$ cat config.mk
export PLATFORM = ihp-sg13g2
export DESIGN_NAME = eigen_deflation_sequencer_flat
export DESIGN_NICKNAME = d
export VERILOG_FILES = /design/src/rtl/eigen_deflation_sequencer_if.sv /design/src/rtl/eigen_deflation_sequencer.sv /design/src/flat_wrapper.sv
export SDC_FILE = /design/constraint.sdc
export NUM_CORES = 1
export LEC_CHECK = 0
export BUFFER_PORTS_ARGS = -buffer_cell sg13g2_buf_2
export CAP_MARGIN = 20
export CORE_MARGIN = 35
export CORE_UTILIZATION = 55
export DETAILED_ROUTE_END_ITERATION = 8
export PLACE_DENSITY_LB_ADDON = 0.05
export SETUP_SLACK_MARGIN = 0.02
export SLEW_MARGIN = 40
export SYNTH_ARGS = -nofsm -noshare
export SYNTH_HDL_FRONTEND = slang
export SYNTH_SLANG_ARGS = --single-unit
$ cat constraint.sdc
create_clock -name clk -period 3.3 [get_ports clk]
set_input_delay 0.165 -clock clk [delete_from_list [all_inputs] [get_ports clk]]
set_output_delay 0.165 -clock clk [all_outputs]
set_load 0.02 [all_outputs]
$ cat src/rtl/eigen_deflation_sequencer_if.sv
// Engine handshake and result-store bus shared by the deflation sequencer
// and the eigen engine / result buffers it drives.
interface eigen_deflation_sequencer_if #(
   parameter int DATA_W = 57,
   parameter int IDX_W  = 3
);
   logic              eng_start;
   logic              eng_src_sel;
   logic              eng_done;
   logic [DATA_W-1:0] eng_eigenvalue;
   logic              defl_load;
   logic              res_we;
   logic [IDX_W-1:0]  res_idx;
   logic [DATA_W-1:0] res_value;

   modport master (
      output eng_start, eng_src_sel, defl_load, res_we, res_idx, res_value,
      input  eng_done, eng_eigenvalue
   );

   modport slave (
      input  eng_start, eng_src_sel, defl_load, res_we, res_idx, res_value,
      output eng_done, eng_eigenvalue
   );
endinterface

$ cat src/rtl/eigen_deflation_sequencer.sv
// Time-multiplexes one power-iteration engine over successive deflation passes,
// storing each eigenvalue and stopping on pair count, small eigenvalue or watchdog.
module eigen_deflation_sequencer #(
   parameter int SIZE_N     = 8,
   parameter int DATA_W     = 57,
   parameter int MAX_CYCLES = 4096,
   parameter int IDX_W      = $clog2(SIZE_N)
) (
   input  logic                       clk,
   input  logic                       rst,
   input  logic                       start,
   input  logic [IDX_W:0]             num_eig,
   input  logic [DATA_W-1:0]          eig_threshold,
   eigen_deflation_sequencer_if.master bus,
   output logic                       busy,
   output logic                       done,
   output logic [IDX_W:0]             eig_count,
   output logic                       timeout_err
);

   localparam int WD_W = $clog2(MAX_CYCLES) + 1;

   localparam logic [IDX_W:0]      PAIR_MAX = (IDX_W+1)'(SIZE_N);
   localparam logic [IDX_W:0]      PAIR_ONE = (IDX_W+1)'(1);
   localparam logic [IDX_W:0]      PAIR_ZERO = '0;
   localparam logic [WD_W-1:0]     WD_ONE   = WD_W'(1);
   localparam logic [WD_W-1:0]     WD_LIMIT = WD_W'(MAX_CYCLES - 1);
   localparam logic [DATA_W-1:0]   MOST_NEG = {1'b1, {(DATA_W-1){1'b0}}};
   localparam logic [DATA_W-1:0]   MAG_SAT  = {1'b0, {(DATA_W-1){1'b1}}};

   typedef enum logic [2:0] {
      S_IDLE,
      S_LAUNCH,
      S_WAIT,
      S_WRITE,
      S_DEFLATE,
      S_FINISH
   } state_t;

   state_t            state;
   state_t            next_state;

   logic [IDX_W:0]    pass_q;
   logic [IDX_W:0]    num_q;
   logic [DATA_W-1:0] thr_q;
   logic [DATA_W-1:0] cap_q;
   logic [WD_W-1:0]   wd_q;

   logic [IDX_W:0]    num_clamped;
   logic [DATA_W-1:0] magnitude;
   logic              below_thr;
   logic              last_pass;
   logic              wd_expire;

   assign num_clamped = (num_eig > PAIR_MAX) ? PAIR_MAX : num_eig;

   // Two's-complement negation of the most-negative code would wrap, so it saturates.
   always_comb begin
      magnitude = cap_q;
      if (cap_q == MOST_NEG) begin
         magnitude = MAG_SAT;
      end else if (cap_q[DATA_W-1]) begin
         magnitude = -cap_q;
      end
   end

   assign below_thr = (magnitude < thr_q);
   assign last_pass = ((pass_q + PAIR_ONE) == num_q);
   assign wd_expire = ((wd_q + WD_ONE) == WD_LIMIT);

   always_ff @(posedge clk) begin
      if (rst) begin
         state <= S_IDLE;
      end else begin
         state <= next_state;
      end
   end

   always_comb begin
      next_state = state;
      case (state)
         S_IDLE: begin
            if (start) begin
               next_state = (num_clamped == PAIR_ZERO) ? S_FINISH : S_LAUNCH;
            end
         end
         S_LAUNCH: next_state = S_WAIT;
         S_WAIT: begin
            if (bus.eng_done) begin
               next_state = S_WRITE;
            end else if (wd_expire) begin
               next_state = S_FINISH;
            end
         end
         S_WRITE: begin
            if (below_thr || last_pass) begin
               next_state = S_FINISH;
            end else begin
               next_state = S_DEFLATE;
            end
         end
         S_DEFLATE: next_state = S_LAUNCH;
         S_FINISH:  next_state = S_IDLE;
         default:   next_state = S_IDLE;
      endcase
   end

   // Per-run context, captured eigenvalue, watchdog and run status.
   always_ff @(posedge clk) begin
      if (rst) begin
         pass_q      <= '0;
         num_q       <= '0;
         thr_q       <= '0;
         cap_q       <= '0;
         wd_q        <= '0;
         eig_count   <= '0;
         timeout_err <= 1'b0;
      end else begin
         case (state)
            S_IDLE: begin
               if (start) begin
                  num_q       <= num_clamped;
                  thr_q       <= eig_threshold;
                  pass_q      <= '0;
                  eig_count   <= '0;
                  timeout_err <= 1'b0;
               end
            end
            S_LAUNCH: begin
               wd_q <= '0;
            end
            S_WAIT: begin
               wd_q <= wd_q + WD_ONE;
               if (bus.eng_done) begin
                  cap_q <= bus.eng_eigenvalue;
               end else if (wd_expire) begin
                  timeout_err <= 1'b1;
               end
            end
            S_WRITE: begin
               if (!below_thr) begin
                  pass_q    <= pass_q + PAIR_ONE;
                  eig_count <= eig_count + PAIR_ONE;
               end
            end
            default: begin
            end
         endcase
      end
   end

   always_comb begin
      bus.eng_start   = 1'b0;
      bus.eng_src_sel = 1'b0;
      bus.defl_load   = 1'b0;
      bus.res_we      = 1'b0;
      bus.res_idx     = '0;
      bus.res_value   = '0;
      busy            = 1'b0;
      done            = 1'b0;
      case (state)
         S_LAUNCH: begin
            busy            = 1'b1;
            bus.eng_start   = 1'b1;
            bus.eng_src_sel = (pass_q != PAIR_ZERO);
         end
         S_WAIT: begin
            busy            = 1'b1;
            bus.eng_src_sel = (pass_q != PAIR_ZERO);
         end
         S_WRITE: begin
            busy = 1'b1;
            if (!below_thr) begin
               bus.res_we    = 1'b1;
               bus.res_idx   = pass_q[IDX_W-1:0];
               bus.res_value = cap_q;
            end
         end
         S_DEFLATE: begin
            busy          = 1'b1;
            bus.defl_load = 1'b1;
         end
         S_FINISH: begin
            busy = 1'b1;
            done = 1'b1;
         end
         default: begin
         end
      endcase
   end

endmodule
$ cat src/flat_wrapper.sv
// flat-port wrapper written by rule: the top's interface ports become plain ports
module eigen_deflation_sequencer_flat 
#(
   parameter int SIZE_N     = 8,
   parameter int DATA_W     = 57,
   parameter int MAX_CYCLES = 4096,
   parameter int IDX_W      = $clog2(SIZE_N)
)
  (clk, rst, start, num_eig, eig_threshold, busy, done, eig_count, timeout_err, bus_eng_start, bus_eng_src_sel, bus_defl_load, bus_res_we, bus_res_idx, bus_res_value, bus_eng_done, bus_eng_eigenvalue);
  eigen_deflation_sequencer_if #(.DATA_W(DATA_W), .IDX_W(IDX_W)) bus_i ();
  input  logic clk;
  input  logic rst;
  input  logic start;
  input  logic [IDX_W:0] num_eig;
  input  logic [DATA_W-1:0] eig_threshold;
  output logic busy;
  output logic done;
  output logic [IDX_W:0] eig_count;
  output logic timeout_err;
  output wire logic [$bits(bus_i.eng_start)-1:0] bus_eng_start;
  output wire logic [$bits(bus_i.eng_src_sel)-1:0] bus_eng_src_sel;
  output wire logic [$bits(bus_i.defl_load)-1:0] bus_defl_load;
  output wire logic [$bits(bus_i.res_we)-1:0] bus_res_we;
  output wire logic [$bits(bus_i.res_idx)-1:0] bus_res_idx;
  output wire logic [$bits(bus_i.res_value)-1:0] bus_res_value;
  input wire logic [$bits(bus_i.eng_done)-1:0] bus_eng_done;
  input wire logic [$bits(bus_i.eng_eigenvalue)-1:0] bus_eng_eigenvalue;
  assign bus_eng_start = bus_i.eng_start;
  assign bus_eng_src_sel = bus_i.eng_src_sel;
  assign bus_defl_load = bus_i.defl_load;
  assign bus_res_we = bus_i.res_we;
  assign bus_res_idx = bus_i.res_idx;
  assign bus_res_value = bus_i.res_value;
  assign bus_i.eng_done = bus_eng_done;
  assign bus_i.eng_eigenvalue = bus_eng_eigenvalue;
  eigen_deflation_sequencer #(.SIZE_N(SIZE_N), .DATA_W(DATA_W), .MAX_CYCLES(MAX_CYCLES), .IDX_W(IDX_W)) u_core (.clk(clk), .rst(rst), .start(start), .num_eig(num_eig), .eig_threshold(eig_threshold), .bus(bus_i), .busy(busy), .done(done), .eig_count(eig_count), .timeout_err(timeout_err));
endmodule
---- After elaboration in Yosys (flattened, before gate mapping) ----
Cells that the tools add are included.
cells by class
  add/sub/neg operators ................... 4
  $lt $le $gt $ge ......................... 2
  equality and inequality tests ........... 13
  multiplexer cells ....................... 30
  reductions and logical operators ........ 14
operators by type and width
  cell                     number
  $mux W57                 4
  $eq A57 B57 Y1 const B   1
  $lt A57 B57 Y1           1
  $neg A57 Y57             1
  $pmux W13 S2             1
  $mux W3                  6
  $mux W4                  4
  $pmux W4 S2              2
  $pmux W3 S5              1
  $add A13 B1 Y13 const B  1
  $eq A13 B12 Y1 const B   1
  $mux W1                  11
  $add A4 B1 Y4 const B    2
  $eq A3 B2 Y1 const B     2
  $eq A3 B3 Y1 const B     2
  $ne A2 B2 Y1 const B     3
  $reduce_and A2 Y1        3
  $reduce_bool A2 Y1       3
  $reduce_or A5 Y1         1
  $eq A4 B4 Y1             1
  $gt A4 B4 Y1 const B     1
  $logic_not A4 Y1         1
  $reduce_and A4 Y1        1
  $reduce_bool A4 Y1       1
  other kinds (8)          8
storage, ports and cells
  register bits ........................... 143
  input bits .............................. 122
  output and inout bits ................... 71
  logic and storage cells ................. 71

---- Logic depth before layout (Yosys ltp) ----
Gate-level depths: netlist of the first run.
  depth in word-level cells ............... 7
  depth in mapped cells ................... 20
  gate-level depth less buffers ........... 13

---- Least setup slack after synthesis of the first run ----
Ideal clock, no wire load.
  path kind ............................... register to output
  start point ............................. register u_core.cap_q[0]
  end point ............................... output port bus_res_value[47]
  arrival ................................. 2.548 ns
  required time ........................... 3.135 ns
  setup slack ............................. 0.587 ns
  stages on the path, launching flop included .. 19
  path buffers ............................ 5
  path through ............................ dfrbpq_1 > buf_4 > nor4_2 > nand4_1 > buf_1 > nor3_2 > buf_2 > a21oi_1 > mux2_1 > nand4_1 > a221oi_1 > and4_1 > and3_1 > a221oi_1 > a221oi_1 > and2_1 > buf_8 > buf_8 > and2_1
on the way
  cells in the longest elaborated chain, start to end .. 6
ends and longest elaborated chain
  element                 line                              source
  start, declared         eigen_deflation_sequencer.sv:46   logic [DATA_W-1:0] cap_q;
  start signal, assigned  eigen_deflation_sequencer.sv:135  cap_q <= bus.eng_eigenvalue;
  $neg A57 Y57            eigen_deflation_sequencer.sv:63   magnitude = -cap_q;
  $mux W57                eigen_deflation_sequencer.sv:62   end else if (cap_q[DATA_W-1]) begin
  $mux W57 *              eigen_deflation_sequencer.sv:60   if (cap_q == MOST_NEG) begin
  $lt A57 B57 Y1 *        eigen_deflation_sequencer.sv:67   assign below_thr = (magnitude < thr_q);
  $mux W57 *              eigen_deflation_sequencer.sv:173  if (!below_thr) begin
  $mux W57 *              eigen_deflation_sequencer.sv:161  case (state)
  end, declared           flat_wrapper.sv:25                output wire logic [$bits(bus_i.res_value)-1:0] bus_res_value;
Every way passes the cells marked *; elsewhere a longest branch is shown, timed or not.

---- Worst setup path in the final report of the first run ----
  start point ............................. register u_core.cap_q[48]
  end point ............................... output port bus_res_value[16]
Same word-level chain as after synthesis.

==> key figures, run 1 <==
Worst setup path
  • CP Cell Sequence: or4_1 -> nor4_2 -> nand4_1 -> buf_1 -> nor3_2 -> buf_4 -> nor3_1 -> a21oi_1 -> a221oi_1 -> a221oi_1 -> nand2b_2 -> a221oi_1 -> a221oi_1 -> and2_2 -> buf_8 -> buf_2 -> and2_2 -> buf_8
  • Data arrival, critical path: 3.27 ns
  • Worst Path Buf+Inv: 5
  • Reg2Reg Depth: 17
  • CP max FO: 8
  • CP top delay family: simple AND/OR/NAND/NOR gates
  • CP endpoint kind: output pin
  • R2r startpoint: u_core.cap_q[48]
  • Slowest CP cell: or4_1
  • Crit-path most repeated cell: a221oi_1
  • Crit path kind: reg -> out
  • Flop2flop setup slack: 0.37 ns
  • Startpoint Class: flip-flop
  • CP max stage delay: 0.27 ns
  • FF-to-FF End: u_core.pass_q[2]
  • Worst EP required: 3.13 ns

Floorplan
  • Die Footprint: 0.0693 mm²
  • Core area: 0.0365 mm²
  • Tapcells: 0
  • Cell row count: 50
  • Io pins: 193
  • Vert. Die Dim: 263 µm
  • Die width: 263 µm
  • Starting Density: 0.563

CTS
  • Reg clk slew, reported paths: 0.03 ns
  • CTS max path bufs: 3
  • CTS H-Tree Depth: 5
  • CTS sink cnt: 143
  • Num CTS Buffers: 49
  • Clk Latency, worst-skew pair: 0.38 ns
  • Root Buffer: buf_8
  • CTS tree: done

Final layout
  • Fill count: 1,535
  • Final nets: 2,335
  • Register area: 0.00701 mm²
  • P&R area growth vs syn: 40.0%
  • Antenna Diode Count: 0
  • Multi-input logic area: 0.0120 mm²
  • Final Instance Area: 0.0288 mm²
  • Share of cells above drive strength 1: 0.156
  • Final core utilization: 0.789

Pwr
  • P per Cell Area: 233 mW/mm²
  • Leak pwr: 729 nW
  • Design Power: 6.70 mW
  • VDD IR-drop max: 4.67 mV

Timing
  • Fin worst setup slack: -0.134 ns
  • Max-fanout violation count: 1
  • Worst-Margin Slew: 0.315 ns
  • Final slew viol count: 0
  • Fin crit share: 1.04
  • WHS: 0.0814 ns
  • Hold Fails Final Rpt: 0
  • Fin Clk Skew: 0.0125 ns
  • RSZ-0062 raised after global routing: true
  • Relative slew slack: 0.874
  • Fin crit period: 3.43 ns
  • FMAX: 0.291 GHz
  • Final-report setup violation count: 60

Synthesis
  • Sequential cell area fraction in the yosys report: 0.341
  • Synth Area per Inst: 12.7 µm²
  • Top post-synthesis cells by count: 308 x nand2_1, 180 x a21oi_1, 143 x dfrbpq_1
  • Post-Synthesis Cells: 1,615
  • Synth Flop Type: dfrbpq_1
  • Yosys warning count: 1
  • Post-Syn Area: 0.0205 mm²
  • Area leader, netlist: dfrbpq_1
  • Post-synth top area share: 0.341
  • Most frequent cell after synthesis: nand2_1
  • Flops & latches, synth: 143
  • Netlist cell types: 33
  • Synth area leaders: dfrbpq_1 34%, nand2_1 11%, a21oi_1 7.9%

GRT
  • GR Util Metal3: 0.160
  • Metal4 Track Usage GR: 0.00429
  • Vias in the first global route: 12,967
  • GR peak layer: Metal2
  • Global routing usage on Metal2: 0.284
  • Total gr overflow: 0
  • Largest net degree at the start of global routing: 17
  • Antenna violations before repair: 0
  • GRT Overall Usage: 0.109
  • First-pass GRT wire length: 89,300 µm

Hold path
  • Hold Path Class: in -> reg
  • Worst hold path cell count: 4
  • Worst Hold Launch: start
  • Worst Hold End: u_core.state[0]

Status
  • Status: finished, violations left
  • Failing checks: fanout limit, setup timing

Routing
  • Vias per cell: 6.19
  • Final ANT Viol Nets: 0
  • DRT iter0 DRCs: 1,105
  • Wire per inst: 27.2 µm
  • WL final: 60,600 µm
  • Vias: 13,789
  • Drt first pass iters: 5
  • DRC: 0

Placement
  • DP HPWL: 43,400 µm
  • DP Area: 0.0233 mm²
  • Final GP Congestion: 0.541
  • Port Buffers: 192

Job
  • Max_cap viols: 0
logic make-up after synthesis:
group | count (synthesis) | share of synthesized area
flops | 143 | 0.341
other cells | 1 | 0.000353
mux | 17 | 0.0150
compound gates | 362 | 0.175
simple gates | 818 | 0.350
xor+xnor | 46 | 0.0325
buf+inv | 228 | 0.0862
power by group:
group,internal [mW],switching [mW]
logic,0.842,1.12
clock network,1.45,0.675
registers,2.51,0.0974
stage by stage:
step                TNS (ns)  instances  setup slack (ns)
floorplan                  0       1757             0.587
global placement           0       1962            0.0444
detailed placement     -2.03       1962           -0.0800
CTS                   -0.100       2212           -0.0123
global route          -17.12       2226            -0.327
finish                 -5.77       2226            -0.134
flip-flops by register name, indices dropped and copies added, names as in the netlist:
signal and count:
u_core.eig_count 4, u_core.cap_q 57, u_core.wd_q 13, u_core.pass_q 4, u_core.num_q 4, u_core.state 3
u_core.thr_q 57, u_core.timeout_err 1
cells in the final DEF, fill, tap and decap left out, types with 18 or more instances in the layout:
cell type,instances
tiehi,143
o21ai_1,102
and3_1,18
buf_16,20
dfrbpq_1,138
xnor2_1,32
and2_1,81
nor4_1,21
a22oi_1,24
nand2_1,308
nor2_1,102
dlygate4sd3_1,121
buf_1,208
nand3_1,38
buf_2,166
inv_1,78
buf_8,95
nand2b_1,23
a21o_1,18
nor3_1,57
nor4_2,18
a221oi_1,37
nand4_1,35
or2_1,19
a21oi_1,178
nor2b_1,18
cell type report:
class                      count  area share
multi-input combinational   1243       0.418
timing repair buffer         570       0.235
clock inverter                15     0.00284
inverter                      63      0.0119
clock buffer                  49      0.0523
sequential                   143       0.244
tie                          143      0.0361
tightest hold or removal path: stages:
cell	delay, ns
buf_2	0.07
nor2b_1	0.06
or3_1	0.09
a221oi_1	0.04
routing by layer:
layer / wire length (µm) / part of all wire / vias to the layer above
Metal2: 31300 / 0.52 / 6319
Metal4: 4820 / 0.079 / 21
Metal3: 24400 / 0.40 / 735
Metal1: - / - / 6714
Metal5: 119 / 0.0020 / -
how the worst max path moves through the flow:
stage	start	end	cells past startpoint
after detailed placement	u_core.cap_q[2]	bus_res_value[32]	17
after global placement	u_core.cap_q[24]	bus_res_value[42]	17
after floorplan	u_core.cap_q[0]	bus_res_value[47]	18
final	u_core.cap_q[48]	bus_res_value[16]	18
after global routing	u_core.cap_q[50]	bus_res_value[14]	18
after CTS	u_core.cap_q[25]	bus_res_value[21]	19
what timing repair did:
action,4_1_cts,5_1_grt
setup buffers,66,16
endpoints found under the hold margin,118,0
setup endpoints to repair,61,61
resized for setup,93,59
hold buffers,121,0
pin swaps,53,25
(Power assumes the default switching activity.)
==> run 2: changes to the inputs <==
--- a/config.mk
+++ b/config.mk
@@ -7,7 +7,7 @@
 export LEC_CHECK = 0
 export BUFFER_PORTS_ARGS = -buffer_cell sg13g2_buf_2
 export CAP_MARGIN = 20
-export CORE_MARGIN = 35
+export CORE_MARGIN = 25
 export CORE_UTILIZATION = 55
 export DETAILED_ROUTE_END_ITERATION = 8
 export PLACE_DENSITY_LB_ADDON = 0.05
==> run 2 against run 1 <==
The run still ends with fanout limit, setup timing unresolved. Non-clock buffer count increased by 9. Maximum frequency decreased by 1.5%. Clock power about the same. Largest cell class unchanged. Core utilization increased by 0.67 points. Largest power group unchanged. Cell area increased by 0.59%. Sequential power about the same. First-iteration DRC count increased by 3.6%. Highest routed layer unchanged. Critical path type unchanged. Sequential share of layout area decreased by 0.087 points. Register-to-register slack got worse by 0.14 ns.
==> key figures, run 2 (synthesis gave the netlist of run 1 again) <==
Status
  • Status: finished, violations left
  • Failing checks: fanout limit, setup timing

Final layout
  • Commonest non-fill, non-tap cell in the layout: nand2_1
  • Regs by FF count: u_core.cap_q: 57 flops, u_core.thr_q: 57 flops, u_core.wd_q: 13 flops
  • Fill count: 1,539 (+0.26%)
  • P&R area growth vs syn: 40.8%
  • Most frequent cells in the layout: 307 x nand2_1, 209 x buf_1, 178 x a21oi_1
  • Final Instance Area: 0.0289 mm² (+0.59%)
  • Antenna Diode Count: 0 (unchanged)
  • Final nets: 2,344 (+0.39%)
  • Multi-input logic area: 0.0120 mm² (about the same)
  • Register area: 0.00703 mm² (+0.23%)
  • Share of cells above drive strength 1: 0.164 (+0.00742)

CTS
  • CTS sink cnt: 143 (unchanged)
  • Reg clk slew, reported paths: 0.03 ns (about the same)
  • Num CTS Buffers: 49 (unchanged)
  • CTS H-Tree Depth: 5 (unchanged)
  • CTS max path bufs: 3 (unchanged)
  • CTS tree: done
  • Clk Latency, worst-skew pair: 0.38 ns (about the same)
  • Root Buffer: buf_8

Routing
  • WL final: 57,600 µm (-5.0%)
  • DRC: 0 (unchanged)
  • Vias per cell: 6.08 (-1.8%)
  • DRT iter0 DRCs: 1,145 (+3.6%)
  • Drt first pass iters: 5 (unchanged)
  • Wire per inst: 25.8 µm (-5.3%)
  • Vias: 13,596 (-1.4%)
  • Final ANT Viol Nets: 0 (unchanged)

GRT
  • First-pass GRT wire length: 85,900 µm (-3.8%)
  • Antenna violations before repair: 0 (unchanged)
  • Largest net degree at the start of global routing: 17 (unchanged)
  • Vias in the first global route: 12,869 (-0.76%)
  • GRT Overall Usage: 0.124 (+0.0149)
  • Total gr overflow: 0 (unchanged)

Timing
  • Final-report setup violation count: 61 (+1.7%)
  • Final slew viol count: 0 (unchanged)
  • RSZ-0062 raised after global routing: true
  • Worst-Margin Slew: 0.313 ns (-0.00214 ns)
  • Max-fanout violation count: 1 (unchanged)
  • Fin worst setup slack: -0.186 ns (-0.0524 ns)
  • Fin crit period: 3.49 ns (+0.0524 ns)
  • FMAX: 0.287 GHz (-1.5%)
  • Relative slew slack: 0.875 (about the same)
  • Hold Fails Final Rpt: 0 (unchanged)
  • Fin Clk Skew: 0.0177 ns (+0.00517 ns)
  • Fin crit share: 1.06 (+0.0159)

Hold path
  • Hold Path Class: in -> reg

Pwr
  • Combinational fraction of design power: 0.306 (+0.013)
  • Switching share of power: 0.280 (-0.00286)
  • VDD IR-drop max: 7.47 mV (+60%)
  • P per Cell Area: 236 mW/mm² (+1.3%)
  • Pint: 4.92 mW (+2.3%)
  • Sequential power share: 0.382 (-0.008)
  • Clock share of power: 0.312 (-0.005)
  • Leak pwr: 713 nW (-2.2%)
  • Sw Pwr: 1.91 mW (+0.86%)

Floorplan
  • Io pins: 193 (unchanged)
  • Die Footprint: 0.0592 mm² (-15%)
  • Starting Density: 0.565 (+0.00140)
  • Cell row count: 50 (unchanged)
  • Die width: 243 µm (-7.6%)
  • Tapcells: 0 (unchanged)
  • Core area: 0.0364 mm² (-0.25%)
  • Vert. Die Dim: 243 µm (-7.6%)

Worst setup path
  • Startpoint Class: flip-flop
  • Data arrival, critical path: 3.32 ns (+0.05 ns)
  • CP endpoint kind: output pin
  • Flop2flop setup slack: 0.23 ns (-0.14 ns)
  • Crit path kind: reg -> out
  • CP max FO: 8 (unchanged)
  • Worst EP required: 3.13 ns (about the same)

Placement
  • Port Buffers: 192 (unchanged)
  • Post-Place Setup Slack: -0.125 ns (-0.0448 ns)
  • Final GP Congestion: 0.555 (+2.6%)
  • DP Area: 0.0232 mm² (about the same)
  • DP HPWL: 40,900 µm (-5.8%)

Job
  • Max_cap viols: 0 (unchanged)
[run 2: cell count changes in the layout (fill, tap and decap cells not counted), sizes merged]
cell | previous run | this run
dlygate4sd3 | 121 | 122
buf | 498 | 506
[run 2: what timing repair did]
item | CTS | global route
setup endpoints to repair | 61 | 70
gates resized for setup | 99 | 78
setup buffers | 68 | 23
hold endpoints to repair | 118 | 0
hold buffers | 122 | 0
pin swaps | 49 | 32
[run 2: cell type report]
class | instances | share of cell area
Multi-Input combinational cell | 1243 | 0.415
Sequential cell | 143 | 0.243
Timing Repair Buffer | 579 | 0.240
Clock buffer | 49 | 0.0520
Tie cell | 143 | 0.0359
Inverter | 63 | 0.0119
Clock inverter | 15 | 0.00282
[run 2: path summary, 6_finish.rpt]
path / startpoint / end / depth (start not counted)
max: u_core.cap_q[25] / bus_res_value[45] / 18
min: bus_eng_done / u_core.state[2] / 4
max reg2reg: u_core.cap_q[25] / u_core.pass_q[1] / 23
min reg2reg: u_core.thr_q[41] / u_core.thr_q[41] / 2
[run 2: metal layers]
| metal | wire length [µm] | global-route usage |
|---|---|---|
| Metal2 | 30100 | 0.323 |
| Metal3 | 23300 | 0.182 |
| Metal4 | 4160 | 0.00518 |
| Metal5 | 101 | 0 |
[run 2: stage by stage]
step	utilization	TNS, ns	power (mW)	hold slack (ns)	instances
detailed placement	0.639	-2.89	4.17	0.291	1967
global route	0.795	-22.70	7.12	0.0379	2235
global placement	0.639	0	4.14	0.288	1967
finish	0.795	-9.82	6.83	0.0836	2235
CTS	0.773	-3.00	6.65	0.0545	2220
floorplan	-	0	3.75	0.271	1757
[run 2: worst max-delay path, cell delays in order (launching register included)]
cell      delay (ns)
dfrbpq_1        0.20
nor4_2          0.24
buf_2           0.15
nand4_1         0.13
or4_1           0.25
o21ai_1         0.12
buf_1           0.11
mux2_1          0.11
nand4_1         0.10
a221oi_1        0.21
and4_1          0.21
nand3_1         0.13
and4_1          0.13
a221oi_1        0.21
and2_2          0.25
buf_8           0.12
buf_16          0.08
and2_2          0.11
buf_8           0.08
[run 2: power by group through the flow]
stage	sequential, mW	clock [mW]	combinational [mW]
after floorplan	2.57	0	1.18
final	2.61	2.13	2.09
after detailed placement	2.62	0	1.54
after CTS	2.61	2.14	1.90
after global routing	2.62	2.24	2.25
after global placement	2.62	0	1.52
==> run 3: changes to the inputs <==
--- a/config.mk
+++ b/config.mk
@@ -11,7 +11,7 @@
 export CORE_UTILIZATION = 55
 export DETAILED_ROUTE_END_ITERATION = 8
 export PLACE_DENSITY_LB_ADDON = 0.05
-export SETUP_SLACK_MARGIN = 0.02
+export SETUP_SLACK_MARGIN = 0.15
 export SLEW_MARGIN = 40
 export SYNTH_ARGS = -nofsm -noshare
 export SYNTH_HDL_FRONTEND = slang
==> run 3 against run 2 <==
The flow still finishes with violations (fanout limit, setup timing). Core utilization barely moved. Die area did not move. Sequential share of layout area barely moved. Maximum frequency rose by 1.1%. Final cell count rose by 0.36%. Sequential cell count did not move. Clock skew fell by 0.00065 ns. Total power rose by 0.72%. Non-clock buffer count rose by 8. Count of clock-buffer cells in the layout did not move. Critical path type unchanged. Largest cell class unchanged. Largest power group unchanged. Highest routed layer unchanged.
==> key figures, run 3 (synthesis gave the netlist of run 1 again) <==
Worst setup path
  • CP max stage delay: 0.22 ns (-0.03 ns)
  • Worst Path Buf+Inv: 7 (+2)
  • CP top delay family: simple AND/OR/NAND/NOR gates
  • Crit-path most repeated cell: buf_8
  • Startpoint Class: flip-flop
  • CP max FO: 8 (unchanged)
  • Slowest CP cell: and2_2
  • CP endpoint kind: output pin
  • Worst EP required: 3.13 ns (about the same)
  • Data arrival, critical path: 3.28 ns (-0.04 ns)
  • CP Cell Sequence: nor4_2 -> nand4_1 -> buf_2 -> buf_8 -> buf_1 -> nor4_2 -> buf_2 -> nor2_1 -> xnor2_1 -> or3_1 -> a221oi_1 -> and4_1 -> nand3_1 -> and4_1 -> a221oi_1 -> and2_2 -> buf_8 -> buf_8 -> and2_1 -> buf_8
  • Crit path kind: reg -> out

Floorplan
  • Io pins: 193 (unchanged)
  • Core area: 0.0364 mm² (unchanged)
  • Die width: 243 µm (unchanged)
  • Vert. Die Dim: 243 µm (unchanged)
  • Die Footprint: 0.0592 mm² (unchanged)
  • Cell row count: 50 (unchanged)
  • Tapcells: 0 (unchanged)
  • Starting Density: 0.565 (unchanged)

CTS
  • Root Buffer: buf_8
  • Reg clk slew, reported paths: 0.03 ns (about the same)
  • CTS sink cnt: 143 (unchanged)
  • Clk Latency, worst-skew pair: 0.38 ns (about the same)
  • CTS H-Tree Depth: 5 (unchanged)
  • CTS tree: done
  • Num CTS Buffers: 49 (unchanged)
  • CTS max path bufs: 3 (unchanged)

Routing
  • Final ANT Viol Nets: 0 (unchanged)
  • Vias per cell: 6.15 (+1.2%)
  • WL final: 58,700 µm (+1.8%)
  • Drt first pass iters: 5 (unchanged)
  • Wire per inst: 26.2 µm (+1.5%)
  • DRC: 0 (unchanged)
  • Vias: 13,804 (+1.5%)
  • DRT iter0 DRCs: 1,096 (-4.3%)

GRT
  • Largest net degree at the start of global routing: 17 (unchanged)
  • GRT Overall Usage: 0.124 (+0.000653)
  • Total gr overflow: 0 (unchanged)
  • Antenna violations before repair: 0 (unchanged)
  • First-pass GRT wire length: 86,400 µm (+0.54%)
  • GR peak layer: Metal2
  • Global routing usage on Metal2: 0.326 (+0.00244)
  • Vias in the first global route: 12,920 (+0.40%)
  • GR Util Metal3: 0.182 (-0.000407)
  • Metal4 Track Usage GR: 0.00621 (+0.00104)

Timing
  • RSZ-0062 raised after global routing: true
  • Fin crit period: 3.45 ns (-0.0384 ns)
  • Fin crit share: 1.04 (-0.0116)
  • FMAX: 0.290 GHz (+1.1%)
  • Fin worst setup slack: -0.148 ns (+0.0384 ns)
  • Max-fanout violation count: 1 (unchanged)
  • Relative slew slack: 0.871 (-0.00400)
  • Hold Fails Final Rpt: 0 (unchanged)
  • Final-report setup violation count: 69 (+13%)
  • Fin Clk Skew: 0.0170 ns (-0.000654 ns)
  • Worst-Margin Slew: 0.323 ns (+0.0100 ns)
  • Final slew viol count: 0 (unchanged)

Hold path
  • Hold Path Class: in -> reg

Final layout
  • Final Instance Area: 0.0289 mm² (about the same)
  • Commonest non-fill, non-tap cell in the layout: nand2_1
  • Final nets: 2,352 (+0.34%)
  • Most frequent cells in the layout: 308 x nand2_1, 213 x buf_1, 179 x a21oi_1
  • Antenna Diode Count: 0 (unchanged)
  • P&R area growth vs syn: 40.9% (about the same)
  • Non-Filler Instances: 2,243 (+0.36%)
  • Share of cells above drive strength 1: 0.164 (about the same)
  • Final core utilization: 0.796 (about the same)
  • Regs by FF count: u_core.cap_q: 57 flops, u_core.thr_q: 57 flops, u_core.wd_q: 13 flops
  • Fill count: 1,540 (+0.065%)

Placement
  • Port Buffers: 192 (unchanged)
  • Inst Count DP: 1,967 (unchanged)
  • DP Area: 0.0232 mm² (unchanged)
  • DP HPWL: 40,900 µm (unchanged)
  • Final GP Congestion: 0.555 (unchanged)

Status
  • Failing checks: fanout limit, setup timing
  • Status: finished, violations left

Pwr
  • Leak pwr: 710 nW (-0.43%)
  • P per Cell Area: 238 mW/mm² (+0.67%)
  • VDD IR-drop max: 7.89 mV (+5.6%)

Job
  • Max_cap viols: 0 (unchanged)
-- run 3: layer usage --
metal | vias up | wire [µm]
Metal5 | - | 96
Metal4 | 21 | 4600
Metal3 | 757 | 23400
Metal2 | 6294 | 30600
Metal1 | 6732 | -
-- run 3: metrics by stage --
step                TNS, ns  setup WS [ns]  hold WS (ns)  power [mW]
floorplan                 0          0.587         0.271        3.75
global placement          0         0.0423         0.288        4.14
detailed placement    -2.89         -0.125         0.291        4.17
CTS                   -3.03        -0.0779        0.0545        6.70
global route         -24.94         -0.404        0.0374        7.16
finish                -7.68         -0.148        0.0819        6.88
-- run 3: cell type report --
cell class / count / area (µm²) / share of cell area
multi-input combinational: 1243 / 12000 / 0.414
sequential: 143 / 7030 / 0.243
timing repair buffer: 587 / 6980 / 0.241
clock buffer: 49 / 1500 / 0.0520
tie: 143 / 1040 / 0.0359
inverter: 63 / 343 / 0.0118
clock inverter: 15 / 81.6 / 0.00282
-- run 3: worst paths after layout --
path                                 startpoint  slack [ns]           endpoint  depth (start not counted)
worst max-delay path            u_core.cap_q[0]       -0.15  bus_res_value[19]                         20
worst min-delay path               bus_eng_done        0.08    u_core.state[2]                          4
worst max register to register  u_core.cap_q[0]       -0.14    u_core.state[0]                         27
worst min register to register  u_core.num_q[2]        0.31    u_core.num_q[2]                          2
-- run 3: what timing repair did --
action                                 4_1_cts  5_1_grt
resized for setup                          107       69
endpoints found under the hold margin      118        0
setup endpoints to repair                   69       70
gates cloned                                 0        0
pin swaps                                   52       28
setup buffers                               71       19
hold buffers                               122        0
-- run 3: worst register-to-register path, delay by kind of cell (launching register included) --
kind	cells	stage delay, ns
buffers and inverters	14	1.22
and+or+nand+nor	6	1.07
DFF	1	0.18
AOI/OAI and AO/OA	7	0.85
-- run 3: where the power goes --
| group | switching, mW | internal, mW | total, mW |
|---|---|---|---|
| combinational | 1.16 | 0.973 | 2.13 |
| clock | 0.684 | 1.45 | 2.14 |
| sequential | 0.0970 | 2.51 | 2.61 |
| total | 1.94 | 4.94 | 6.88 |
